**src/rtl/ps2_kbd_rx.sv**
```systemverilog
// ps2_kbd_rx: PS/2 keyboard receiver with make/break tracking.
//
// Samples the asynchronous PS/2 clock/data lines, frames 11-bit packets
// (start, 8 data LSB first, parity, stop), and tracks the currently held key
// for a seven-segment display path.
//
// Build option: define PS2_PARITY_CHECK_EN to reject frames with even parity.
// Without it the parity bit is shifted in and ignored.
//
// Ports:
//   clk        in   system clock, all state on rising edge
//   clrn       in   asynchronous active-low reset
//   ps2_clk    in   PS/2 clock line (asynchronous)
//   ps2_data   in   PS/2 data line (asynchronous)
//   rx_byte    out  last correctly framed byte (includes F0/E0)
//   rx_valid   out  one-cycle pulse when rx_byte updates
//   frame_err  out  one-cycle pulse on a rejected frame
//   scan_code  out  make code of the currently or last held key
//   blank_flag out  1 = no key held
//   key_count  out  distinct key presses, modulo 256
module ps2_kbd_rx #(
  parameter int unsigned TIMEOUT_CYCLES = 50000
) (
  input  logic       clk,
  input  logic       clrn,
  input  logic       ps2_clk,
  input  logic       ps2_data,
  output logic [7:0] rx_byte,
  output logic       rx_valid,
  output logic       frame_err,
  output logic [7:0] scan_code,
  output logic       blank_flag,
  output logic [7:0] key_count
);

  localparam int unsigned ToW = $clog2(TIMEOUT_CYCLES + 1);
  localparam logic [ToW-1:0] ToLast = ToW'(TIMEOUT_CYCLES - 1);

  localparam logic [1:0] StIdle  = 2'd0;
  localparam logic [1:0] StRecv  = 2'd1;
  localparam logic [1:0] StCheck = 2'd2;

  localparam logic [7:0] CodeBreak = 8'hF0;
  localparam logic [7:0] CodeExt   = 8'hE0;

  logic [2:0]     ps2_clk_sync_q, ps2_data_sync_q;
  logic [1:0]     state_q, state_d;
  logic [3:0]     bit_cnt_q, bit_cnt_d;
  logic [9:0]     shift_q, shift_d;
  logic [ToW-1:0] to_cnt_q, to_cnt_d;
  logic           break_pending_q, break_pending_d;
  logic [7:0]     rx_byte_q, rx_byte_d;
  logic           rx_valid_q, rx_valid_d;
  logic           frame_err_q, frame_err_d;
  logic [7:0]     scan_code_q, scan_code_d;
  logic           blank_q, blank_d;
  logic [7:0]     key_count_q, key_count_d;

  logic       ps2_fall;
  logic       data_s;
  logic       parity_ok;
  logic       frame_ok;
  logic [7:0] frame_byte;

  assign ps2_fall = (ps2_clk_sync_q[2:1] == 2'b10);
  // Data taken from the same synchronizer stage as the newer clock sample.
  assign data_s   = ps2_data_sync_q[1];

  // After 10 shifts into the MSB: [7:0] data, [8] parity, [9] stop.
  assign frame_byte = shift_q[7:0];

`ifdef PS2_PARITY_CHECK_EN
  assign parity_ok = ^shift_q[8:0];
`else
  assign parity_ok = 1'b1;
`endif

  assign frame_ok = shift_q[9] & parity_ok;

  always_comb begin
    state_d         = state_q;
    bit_cnt_d       = bit_cnt_q;
    shift_d         = shift_q;
    to_cnt_d        = to_cnt_q;
    break_pending_d = break_pending_q;
    rx_byte_d       = rx_byte_q;
    rx_valid_d      = 1'b0;
    frame_err_d     = 1'b0;
    scan_code_d     = scan_code_q;
    blank_d         = blank_q;
    key_count_d     = key_count_q;

    case (state_q)
      StIdle: begin
        // A falling edge with data high is not a start bit; stay idle.
        if (ps2_fall && !data_s) begin
          state_d   = StRecv;
          bit_cnt_d = 4'd0;
          to_cnt_d  = '0;
        end
      end

      StRecv: begin
        if (ps2_fall) begin
          shift_d  = {data_s, shift_q[9:1]};
          to_cnt_d = '0;
          if (bit_cnt_q == 4'd9) begin
            state_d = StCheck;
          end else begin
            bit_cnt_d = bit_cnt_q + 4'd1;
          end
        end else if (to_cnt_q == ToLast) begin
          // Abandon the partial frame without flagging an error.
          state_d = StIdle;
        end else begin
          to_cnt_d = to_cnt_q + 1'b1;
        end
      end

      StCheck: begin
        state_d = StIdle;
        if (frame_ok) begin
          rx_valid_d = 1'b1;
          rx_byte_d  = frame_byte;
          if (frame_byte == CodeBreak) begin
            break_pending_d = 1'b1;
          end else if (frame_byte == CodeExt) begin
            // Extended prefix carries no key state of its own.
            break_pending_d = break_pending_q;
          end else if (break_pending_q) begin
            break_pending_d = 1'b0;
            if (frame_byte == scan_code_q) begin
              blank_d = 1'b1;
            end
          end else if (blank_q) begin
            scan_code_d = frame_byte;
            blank_d     = 1'b0;
            key_count_d = key_count_q + 8'd1;
          end
        end else begin
          frame_err_d = 1'b1;
        end
      end

      default: state_d = StIdle;
    endcase
  end

  always_ff @(posedge clk or negedge clrn) begin
    if (!clrn) begin
      ps2_clk_sync_q  <= 3'b111;
      ps2_data_sync_q <= 3'b111;
      state_q         <= StIdle;
      bit_cnt_q       <= 4'd0;
      shift_q         <= 10'd0;
      to_cnt_q        <= '0;
      break_pending_q <= 1'b0;
      rx_byte_q       <= 8'd0;
      rx_valid_q      <= 1'b0;
      frame_err_q     <= 1'b0;
      scan_code_q     <= 8'd0;
      blank_q         <= 1'b1;
      key_count_q     <= 8'd0;
    end else begin
      ps2_clk_sync_q  <= {ps2_clk_sync_q[1:0], ps2_clk};
      ps2_data_sync_q <= {ps2_data_sync_q[1:0], ps2_data};
      state_q         <= state_d;
      bit_cnt_q       <= bit_cnt_d;
      shift_q         <= shift_d;
      to_cnt_q        <= to_cnt_d;
      break_pending_q <= break_pending_d;
      rx_byte_q       <= rx_byte_d;
      rx_valid_q      <= rx_valid_d;
      frame_err_q     <= frame_err_d;
      scan_code_q     <= scan_code_d;
      blank_q         <= blank_d;
      key_count_q     <= key_count_d;
    end
  end

  assign rx_byte    = rx_byte_q;
  assign rx_valid   = rx_valid_q;
  assign frame_err  = frame_err_q;
  assign scan_code  = scan_code_q;
  assign blank_flag = blank_q;
  assign key_count  = key_count_q;

endmodule

```
**config.mk**
```make
export PLATFORM = asap7
export DESIGN_NAME = ps2_kbd_rx
export DESIGN_NICKNAME = d
export VERILOG_FILES = /design/src/rtl/ps2_kbd_rx.sv
export SDC_FILE = /design/constraint.sdc
export NUM_CORES = 1
export LEC_CHECK = 0
export ABC_AREA = 1
export BUFFER_PORTS_ARGS = -buffer_cell BUFx2_ASAP7_75t_R
export CORE_ASPECT_RATIO = 1.75
export CORE_MARGIN = 3
export CORE_UTILIZATION = 40
export CORNER = BC
export CTS_CLUSTER_DIAMETER = 10
export DETAILED_ROUTE_END_ITERATION = 6
export PLACE_DENSITY_LB_ADDON = 0.2
export REMOVE_ABC_BUFFERS = 1
export SETUP_SLACK_MARGIN = 10.0
export SLEW_MARGIN = 10
export SYNTH_ARGS = -nofsm -noshare
export SYNTH_HDL_FRONTEND = slang
export SYNTH_SLANG_ARGS = --single-unit
```
**constraint.sdc**
```tcl
# times in ps, capacitances in fF
create_clock -name clk -period 246 [get_ports clk]
set_clock_uncertainty 15 [all_clocks]
set_input_delay 0 -clock clk [delete_from_list [all_inputs] [get_ports clk]]
set_output_delay 0 -clock clk [all_outputs]
set_load 5 [all_outputs]
```
==> key figures, run 1 <==
GRT
  • First-pass GRT wire length: ~1.7 mm
  • Global Route Usage Sum: 0.0414
  • Congestion Overflow GR: 0
  • Largest net degree at the start of global routing: 37
  • Number of global-route vias before repair: between 3k and 4k

Power and ir drop
  • Maximum VDD drop: roughly 4500 µV
  • LEAKAGE: roughly 32 nW
  • Pwr dens: 18,200 nW/µm²
  • Pwr Total: about 1.2 mW

Clocking
  • H-tree depth: 3
  • Clock buffer count from CTS: 9
  • Clock Sinks: 65
  • Post_cts resized: 0
  • CTS tree: built
  • Root Driver: BUFx4
  • Clk buf depth: 2
  • Clock latency on the worst-skew pair: roughly 47 ps
  • Reg clk slew, reported paths: roughly 18 ps

Logic synthesis
  • Unique cell type count in the Yosys netlist: 32
  • Ys flop type: DFFASRHQNx1
  • Seq cells post-synth: 65
  • Sequential fraction of the synthesis area: 0.456
  • Syn Inst Count: 375
  • Post-Syn Area: approximately 54 µm²
  • Async SR Flop Fraction: 1.00
  • Syn. warnings: 1
  • Syn avg cell area: ~0.14 µm²

Timing
  • Relative slew margins: 0.610
  • Period utilization: 0.931
  • Sum Neg Setup Slack: 0 ps
  • RSZ-0062 raised after global routing: false
  • Minimum clock period: about 230 ps
  • Slew @ Worst Pin: between 100 and 150 ps
  • Final setup viols: 0
  • Fin. Hold Viols: 0
  • Max Slew Vio Count: 0
  • Max frequency: about 4400 MHz

Floorplan
  • Die footprint: between 300 and 400 µm²
  • Vert. Die Dim: 21.4 µm
  • Die Wd: about 15 µm
  • Initial Util: 0.409
  • Cell row count: 56
  • Boundary Pins: 31
  • Core ar.: 132 µm²

Layout
  • Synthesis-to-finish area growth: 21.7%
  • Cell Count, Final, Fillers Out: 620
  • FF+latch area: around 25 µm²
  • Area of the multi-input gates: around 25 µm²
  • Design Area, Final: approximately 66 µm²
  • Fin nets: 507
  • Post-layout util: 0.497
  • Share of cells above drive strength 1: 0.260
  • Count of inserted antenna diode cells: 0
  • Filler instances: between 700 and 800

Drt
  • Starting DRT DRC Count: 32
  • Final wirelength: 1.03 mm
  • Vias after detailed routing: 3,388
  • Vias/cell: between 5 and 6
  • Post-DRT Antenna Nets: 0
  • M2 Routed Length: around 350 µm
  • WL/cell: between 1.5 and 2 µm
  • Routed length on M3: a little over 600 µm
  • First drt pass iteration count: 3
  • Remaining DRCs: 0
  • M4 Wirelength: just over 40 µm

Run
  • Max-Cap Viols: 0

Setup path
  • Max FO, Critical Path: 21
  • Crit path kind: reg -> reg
  • CP cell instances: INVx1 > OR3x1 > AOI21x1 > NAND2x2 > BUFx6f > NOR2x1 > AO21x1
  • Critical-path top delay cell: DFFASRHQNx1
  • Arrival time at the worst endpoint: 247 ps
  • Crit path required time: 264 ps
  • CP endpoint kind: register
  • Critical Path Start Type: register
  • Slowest stage delay, CP: a little over 60 ps

Placement
  • Gpl congestion: about 0.53
  • PortBufs: 30
  • Placed instance count: around 580
  • Area after DPL: 62.4 µm²
  • DP HPWL: 817 µm

Outcome
  • Status: finished clean

Min path
  • Hold Crit Class: in -> reg
-- metal layers --
layer	track usage	part of all wire	up-vias
M7	0	0	-
M6	0	0	0
M5	0.0123	0.029	0
M4	0.0108	0.040	24
M3	0.0985	0.59	82
M2	0.0753	0.34	1910
M1	-	-	1372
-- sequential cells by signal, indices dropped and copies added (netlist names), 2 cells and up --
register,count
shift_q,10
ps2_clk_sync_q,3
to_cnt_q,16
state_q,2
ps2_data_sync_q,2
key_count,8
rx_byte,8
scan_code,8
bit_cnt_q,4
-- power by group --
part / switching (mW) / internal (mW)
sequential: 0.0740 / 0.336
combinational: 0.311 / 0.196
clock: 0.161 / 0.120
-- worst max-delay path, delay by kind of cell, from the launching register on --
| kind | cells | cell delay [ps] |
|---|---|---|
| flops | 1 | 61 |
| simple gates | 3 | 52 |
| compound gates | 2 | 42 |
| buf+inv | 2 | 35 |
-- logic make-up (layout without fill, tap and decap cells) --
group	count (synthesis)	count (layout)	share of synthesized area
buffers and inverters	78	147	0.0796
AND/OR/NAND/NOR	134	134	0.249
other	1	65	0.000809
XOR/XNOR	20	20	0.0593
flip-flops	65	65	0.456
AO/OA/AOI/OAI	77	77	0.155
-- area by class of cell --
| type | count | share of cell area |
|---|---|---|
| clock inverter | 6 | 0.00776 |
| timing repair buffer | 65 | 0.0776 |
| sequential | 65 | 0.375 |
| clock buffer | 10 | 0.0166 |
| multi-input combinational | 231 | 0.381 |
| tap | 112 | 0.0496 |
| inverter | 66 | 0.0494 |
| tie | 65 | 0.0432 |
-- through the flow --
stage                     hold slack (ps)  worst slack, ps
after floorplan                     -40.8            -33.6
after global placement              -13.8             21.2
after detailed placement            -13.8             17.0
after CTS                            5.72             13.5
after global routing                 5.74             10.7
final                                7.83             17.1
-- synthesized netlist by cell type (2+ instances only) --
cell type / instances / share of area
AND2x2: 8 / 0.013
AND3x1: 14 / 0.023
AND4x1: 4 / 0.0076
AO21x1: 31 / 0.050
AOI21x1: 9 / 0.019
AOI22x1: 5 / 0.013
BUFx2: 8 / 0.011
BUFx3: 2 / 0.0032
BUFx6f: 2 / 0.0054
DFFASRHQNx1: 65 / 0.46
INVx1: 59 / 0.048
INVx3: 2 / 0.0027
INVx6: 2 / 0.0043
NAND2x1: 32 / 0.052
NAND2x2: 4 / 0.011
NAND3x1: 13 / 0.039
NOR2x1: 47 / 0.076
NOR2x2: 5 / 0.013
NOR3x1: 2 / 0.0059
OA21x2: 5 / 0.0094
OAI21x1: 19 / 0.041
OAI22x1: 8 / 0.022
OR4x1: 2 / 0.0038
XNOR2x2: 7 / 0.021
XOR2x2: 13 / 0.039
-- cells in the final DEF, fill, tap and decap left out, types with 14 or more instances in the layout --
cell         count
BUFx2           48
NAND2x1         32
BUFx3           15
OAI21x1         19
TIEHIx1         65
DFFASRHQNx1     65
NOR2x1          47
INVx1           59
AND3x1          14
AO21x1          31
-- path summary, 6_finish.rpt --
| path | end | from | slack (ps) | cells after the start |
|---|---|---|---|---|
| setup / recovery | scan_code[6] | state_q[0] | 17 | 7 |
| hold / removal | ps2_clk_sync_q[0] | ps2_clk | 8 | 7 |
| setup reg to reg | scan_code[6] | state_q[0] | 17 | 7 |
| hold reg to reg | ps2_clk_sync_q[1] | ps2_clk_sync_q[0] | 16 | 1 |
| max in group asynchronous | ps2_clk_sync_q[0] | clrn | 142 | 6 |
| min in group asynchronous | scan_code[5] | clrn | 10 | 7 |
-- timing repair --
| item | CTS | global route |
|---|---|---|
| hold buffers | 18 | 0 |
| setup endpoints to repair | 0 | 6 |
| endpoints found under the hold margin | 38 | 0 |
| setup buffers | 0 | 5 |
No activity file was read; power rests on OpenSTA's default activity.
==> run 2: changes to the inputs <==
Settings changed: CTS_BUF_LIST set to BUFx8_ASAP7_75t_R BUFx16f_ASAP7_75t_R.
==> run 2 against run 1 <==
Final cell count is 0.32% lower. Hold slack got worse by 5.6 ps. Routed wire length rose by 0.49%. Global-route usage is essentially flat. Die area stayed put. Combinational power hardly changed. Maximum frequency grew 0.27%. Count of clock-buffer cells in the layout did not move. Highest routed layer unchanged.
==> key figures, run 2 (synthesis results as in run 1) <==
Outcome
  • Status: finished clean (unchanged)

Power and ir drop
  • Reg power frac: 0.321 (was 0.342)
  • Maximum VDD drop: 5520 µV (was 4520 µV)
  • Pwr dens: 19,400 nW/µm² (was 18,200 nW/µm²)
  • Net Sw Power: 0.553 mW (was 0.546 mW)
  • Pwr Total: 1.28 mW (was 1.20 mW)
  • Net switching share of the total power: 0.430 (was 0.456)
  • Internal Power: 0.731 mW (was 0.653 mW)
  • Clk network pwr share: 0.284 (was 0.235)
  • Combinational power share: 0.395 (was 0.423)
  • LEAKAGE: 32.2 nW (was 31.6 nW)

GRT
  • Largest net degree at the start of global routing: 32 (was 37)
  • Number of global-route vias before repair: 3,349 (was 3,351)
  • Congestion Overflow GR: 0 (unchanged)
  • Global Route Usage Sum: 0.0415 (was 0.0414)
  • First-pass GRT wire length: 1.68 mm (was 1.67 mm)

Timing
  • Worst hold slack: 2.26 ps (was 7.83 ps)
  • Fin. Hold Viols: 0 (unchanged)
  • RSZ-0062 raised after global routing: false (unchanged)
  • Post-route setup slack: 17.7 ps (was 17.1 ps)
  • Max frequency: 4380 MHz (was 4370 MHz)
  • Slew @ Worst Pin: 104 ps (was 125 ps)
  • Relative slew margins: 0.676 (was 0.610)
  • Period utilization: 0.928 (was 0.931)
  • Final setup viols: 0 (unchanged)
  • Minimum clock period: 228 ps (was 229 ps)
  • Max Slew Vio Count: 0 (unchanged)

Drt
  • Starting DRT DRC Count: 32 (unchanged)
  • Vias after detailed routing: 3,362 (was 3,388)
  • Post-DRT Antenna Nets: 0 (unchanged)
  • First drt pass iteration count: 4 (was 3)
  • WL/cell: 1.67 µm (was 1.66 µm)
  • Remaining DRCs: 0 (unchanged)
  • M4 Wirelength: 44 µm (was 41 µm)
  • M2 Routed Length: 360 µm (was 353 µm)
  • Routed length on M3: 597 µm (was 605 µm)
  • Final wirelength: 1.04 mm (was 1.03 mm)
  • Vias/cell: 5.44 (was 5.46)

Floorplan
  • Core ar.: 132 µm² (unchanged)
  • Boundary Pins: 31 (unchanged)
  • Die Wd: 14.8 µm (unchanged)
  • Vert. Die Dim: 21.4 µm (unchanged)
  • Initial Util: 0.409 (unchanged)
  • Die footprint: 316 µm² (unchanged)
  • Cell row count: 56 (unchanged)

Placement
  • DP HPWL: 817 µm (unchanged)
  • PortBufs: 30 (unchanged)
  • Gpl congestion: 0.533 (unchanged)
  • Dpl ws: 17.0 ps (unchanged)
  • Placed instance count: 581 (unchanged)

Clocking
  • Clk buf depth: 2 (unchanged)
  • Clock latency on the worst-skew pair: 41 ps (was 47 ps)
  • CTS tree: built (unchanged)
  • Clock buffer count from CTS: 9 (unchanged)
  • H-tree depth: 3 (unchanged)
  • Root Driver: BUFx8 (was BUFx4)
  • Post_cts resized: 0 (unchanged)
  • Reg clk slew, reported paths: 12 ps (was 18 ps)
  • Clock Sinks: 65 (unchanged)

Layout
  • Filler instances: 719 (was 722)
  • Max FFs per register: 16 (unchanged)
  • Biggest regs: to_cnt_q x16, shift_q x10 (unchanged)
  • Share of cells above drive strength 1: 0.257 (was 0.260)
  • Count of inserted antenna diode cells: 0 (unchanged)
  • Cell Count, Final, Fillers Out: 618 (was 620)
  • Most frequent cells in the layout: 65 x DFFASRHQNx1, 65 x TIEHIx1, 59 x INVx1, 47 x NOR2x1, 46 x BUFx2 (was 65 x DFFASRHQNx1, 65 x TIEHIx1, 59 x INVx1, 48 x BUFx2, 47 x NOR2x1)
  • Fin nets: 505 (was 507)
  • Largest Register: to_cnt_q (unchanged)
  • Synthesis-to-finish area growth: 22.6% (was 21.7%)

Min path
  • Hold Crit Class: in -> reg (unchanged)
  • Worst Hold Path Cells: 6 (was 7)

Run
  • Max-Cap Viols: 0 (unchanged)

Setup path
  • Max FO, Critical Path: 21 (unchanged)
  • Crit path kind: reg -> reg (unchanged)
  • Arrival time at the worst endpoint: 240 ps (was 247 ps)
  • Critical Path Start Type: register (unchanged)
  • Crit path required time: 258 ps (was 264 ps)
  • Path depth of the worst reg2reg path: 7 (unchanged)
  • CP endpoint kind: register (unchanged)
==> run 2: power groups by stage <==
stage               Combinational [mW]  Sequential [mW]  Clock (mW)
detailed placement               0.471            0.418           0
global route                     0.530            0.416       0.383
finish                           0.507            0.412       0.365
global placement                 0.468            0.417           0
CTS                              0.479            0.413       0.370
floorplan                        0.384            0.417           0
==> run 2: metal layers <==
layer  GRT usage  vias to the layer above  share of wire
M1             -                     1368              -
M2        0.0769                     1871           0.35
M3        0.0979                       92           0.58
M4        0.0100                       31          0.043
M5        0.0131                        0          0.032
M6             0                        0              0
M7             0                        -              0
==> run 2: critical path, cell delays in order (launching register included) <==
cell         delay [ps]
DFFASRHQNx1          59
INVx1                14
OR3x1                27
AOI21x1              29
NAND2x2              15
BUFx6f               21
NOR2x1               11
AO21x1               13
==> run 2: area by class of cell <==
type	count	area (µm²)	share of cell area
repair buffers	63	4.96	0.0748
well taps	112	3.27	0.0493
clock buffers	10	1.75	0.0264
tie cells	65	2.84	0.0429
multi-input cells	231	25.1	0.378
flip-flops and latches	65	24.6	0.372
inverters	66	3.25	0.0490
clock inverters	6	0.510	0.00770
==> run 2: worst paths after layout <==
| check | start | endpoint | slack (ps) |
|---|---|---|---|
| max | state_q[0] | scan_code[5] | 18 |
| max in group asynchronous | clrn | blank_flag | 146 |
| min in group asynchronous | clrn | scan_code[6] | 8 |
| max reg2reg | state_q[0] | scan_code[5] | 18 |
| min reg2reg | ps2_clk_sync_q[0] | ps2_clk_sync_q[1] | 16 |
| min | ps2_clk | ps2_clk_sync_q[0] | 2 |
==> run 2: stage by stage <==
| stage | instance area [µm²] | utilization | setup TNS (ps) |
|---|---|---|---|
| 2_1_floorplan | 55.8 | - | -305 |
| 3_3_place_gp | 62.4 | 0.472 | 0 |
| 3_5_place_dp | 62.4 | 0.472 | 0 |
| 4_1_cts | 65.8 | 0.497 | 0 |
| 5_1_grt | 66.3 | 0.501 | 0 |
| 6_report | 66.3 | 0.501 | 0 |
==> run 2: what timing repair did <==
item / CTS / global route
endpoints found under the setup margin: 0 / 6
hold buffers: 16 / 0
setup buffers: 0 / 5
endpoints found under the hold margin: 38 / 0
==> run 3: changes to the inputs <==
Settings changed: CORE_MARGIN 3 to 1.
==> run 3 against run 2 <==
Setup slack improved by 0.17 ps. Count of clock-buffer cells in the layout decreased by 1. Global-route usage increased by 2.5 points. First-iteration DRC count increased by 19%. Sequential power about the same. Total power decreased by 2.4%. Maximum frequency about the same. Non-clock buffer count decreased by 3. Via count increased by 2.0%. Utilization decreased by 0.39 points. Routed wire length decreased by 8.3%. Critical path depth unchanged.
==> key figures, run 3 (synthesis results as in run 1) <==
Timing
  • Slew @ Worst Pin: 114 ps (was 104 ps)
  • Fin. Hold Viols: 0 (unchanged)
  • Worst hold slack: 2.36 ps (was 2.26 ps)
  • Final setup viols: 0 (unchanged)
  • RSZ-0062 raised after global routing: false (unchanged)
  • Max frequency: 4380 MHz (about the same)
  • Period utilization: 0.927 (was 0.928)
  • Max Slew Vio Count: 0 (unchanged)
  • Relative slew margins: 0.645 (was 0.676)
  • Minimum clock period: 228 ps (about the same)
  • Post-route setup slack: 17.9 ps (was 17.7 ps)
  • Sum Neg Setup Slack: 0 ps (unchanged)

Clocking
  • Clock Sinks: 65 (unchanged)
  • H-tree depth: 3 (unchanged)
  • Post_cts resized: 0 (unchanged)
  • Clock latency on the worst-skew pair: 41 ps (about the same)
  • Clk buf depth: 2 (unchanged)
  • Clock buffer count from CTS: 9 (unchanged)
  • Root Driver: BUFx8 (unchanged)
  • Reg clk slew, reported paths: 12 ps (about the same)
  • CTS tree: built (unchanged)

Drt
  • Post-DRT Antenna Nets: 0 (unchanged)
  • First drt pass iteration count: 3 (was 4)
  • Remaining DRCs: 0 (unchanged)
  • Starting DRT DRC Count: 38 (was 32)
  • Vias/cell: 5.58 (was 5.44)
  • WL/cell: 1.55 µm (was 1.67 µm)
  • Vias after detailed routing: 3,428 (was 3,362)
  • Final wirelength: 949 µm (was 1.04 mm)

Setup path
  • Arrival time at the worst endpoint: 240 ps (about the same)
  • Reg2reg setup slack: 18 ps (about the same)
  • Slowest stage delay, CP: 58 ps (was 59 ps)
  • R2R Path End: scan_code[2] (was scan_code[5])
  • Critical-path top delay cell: DFFASRHQNx1 (unchanged)
  • R2R Path Start: state_q[0] (unchanged)
  • CP cell instances: INVx1 > OR3x1 > AOI21x1 > NAND2x2 > BUFx6f > NOR2x1 > AO21x1 (unchanged)
  • CP endpoint kind: register (unchanged)
  • Crit path required time: 258 ps (about the same)
  • Max FO, Critical Path: 21 (unchanged)
  • Path depth of the worst reg2reg path: 7 (unchanged)
  • Crit path kind: reg -> reg (unchanged)
  • Critical Path Start Type: register (unchanged)

Floorplan
  • Vert. Die Dim: 17.4 µm (was 21.4 µm)
  • Initial Util: 0.409 (unchanged)
  • Core ar.: 132 µm² (unchanged)
  • Die Wd: 10.8 µm (was 14.8 µm)
  • Boundary Pins: 31 (unchanged)
  • Die footprint: 187 µm² (was 316 µm²)
  • Cell row count: 56 (unchanged)

Power and ir drop
  • Net switching share of the total power: 0.433 (was 0.430)
  • Pwr Total: 1.25 mW (was 1.28 mW)
  • Pwr dens: 19,000 nW/µm² (was 19,400 nW/µm²)
  • LEAKAGE: 31.6 nW (was 32.2 nW)
  • Internal Power: 0.710 mW (was 0.731 mW)
  • Net Sw Power: 0.543 mW (was 0.553 mW)
  • Combinational power share: 0.405 (was 0.395)
  • Clk network pwr share: 0.266 (was 0.284)
  • Maximum VDD drop: 7020 µV (was 5520 µV)
  • Reg power frac: 0.329 (was 0.321)

Layout
  • Max FFs per register: 16 (unchanged)
  • Largest Register: to_cnt_q (unchanged)
  • Fin nets: 502 (was 505)
  • Cell Count, Final, Fillers Out: 614 (was 618)
  • Most frequent cells in the layout: 65 x DFFASRHQNx1, 65 x TIEHIx1, 59 x INVx1, 47 x NOR2x1, 45 x BUFx2 (was 65 x DFFASRHQNx1, 65 x TIEHIx1, 59 x INVx1, 47 x NOR2x1, 46 x BUFx2)
  • Share of cells above drive strength 1: 0.251 (was 0.257)
  • Biggest regs: to_cnt_q x16, shift_q x10 (unchanged)
  • Synthesis-to-finish area growth: 21.7% (was 22.6%)
  • Count of inserted antenna diode cells: 0 (unchanged)

Min path
  • Hold Path Sink: ps2_clk_sync_q[0] (unchanged)
  • Min-delay src: ps2_clk (unchanged)
  • Hold Crit Class: in -> reg (unchanged)
  • Worst Hold Path Cells: 6 (unchanged)

GRT
  • Congestion Overflow GR: 0 (unchanged)
  • Global Route Usage Sum: 0.0665 (was 0.0415)
  • Largest net degree at the start of global routing: 35 (was 32)
  • First-pass GRT wire length: 1.57 mm (was 1.68 mm)
  • Number of global-route vias before repair: 3,332 (was 3,349)

Placement
  • Gpl congestion: 0.513 (was 0.533)
  • Placed instance count: 578 (was 581)
  • Dpl ws: 17.4 ps (was 17.0 ps)
  • PortBufs: 30 (unchanged)
  • DP HPWL: 733 µm (was 817 µm)

Run
  • Max-Cap Viols: 0 (unchanged)

Outcome
  • Status: finished clean (unchanged)
run 3: changes by cell type in the layout (fill, tap and decap cells not counted):
cell,delta
INVx2,+2
BUFx3,-2
INVx5,-1
BUFx8,-1
INVx3,+1
INVx4,-2
BUFx2,-1
run 3: worst max-delay path by stage:
stage	start	to	slack, ps	depth (start not counted)
3_5_place_dp	state_q[1]	to_cnt_q[14]	17	10
4_1_cts	state_q[1]	to_cnt_q[14]	15	10
5_1_grt	state_q[0]	key_count[0]	12	6
2_1_floorplan	state_q[0]	key_count[7]	-34	7
6_report	state_q[0]	scan_code[2]	18	7
3_3_place_gp	state_q[1]	to_cnt_q[9]	21	10
run 3: routing by layer:
metal | vias to the layer above | track usage | wire length [µm]
M7 | - | 0 | 0
M2 | 1912 | 0.125 | 316
M3 | 128 | 0.157 | 565
M4 | 27 | 0.0144 | 40
M5 | 0 | 0.0220 | 27
M6 | 0 | 0 | 0
M1 | 1361 | - | -
run 3: layout make-up:
class	instances	area, µm²
inverter	66	3.25
multi-input combinational	231	25.1
timing repair buffer	60	4.71
fill	755	66.5
sequential	65	24.6
tie	65	2.84
clock inverter	6	0.423
clock buffer	9	1.57
tap	112	3.27
run 3: what timing repair did:
action	CTS	global route
hold buffers	15	0
setup endpoints to repair	0	6
setup buffers	0	6
hold endpoints to repair	33	0
run 3: power by group through the flow:
| stage | clock [mW] | combinational (mW) | sequential, mW |
|---|---|---|---|
| after floorplan | 0 | 0.384 | 0.417 |
| after global placement | 0 | 0.467 | 0.418 |
| after detailed placement | 0 | 0.470 | 0.419 |
| after CTS | 0.340 | 0.476 | 0.413 |
| after global routing | 0.352 | 0.530 | 0.417 |
| final | 0.334 | 0.507 | 0.412 |
run 3: through the flow:
stage / instance area (µm²) / utilization
finish: 65.8 / 0.497
CTS: 65.3 / 0.493
global route: 65.8 / 0.497
global placement: 62.2 / 0.470
floorplan: 55.8 / -
detailed placement: 62.2 / 0.470
run 3: worst max-delay path, delay by kind of cell (launching register included):
kind,cells,cell delay [ps]
flops,1,58
simple gates,3,53
compound gates,2,41
buf+inv,2,34
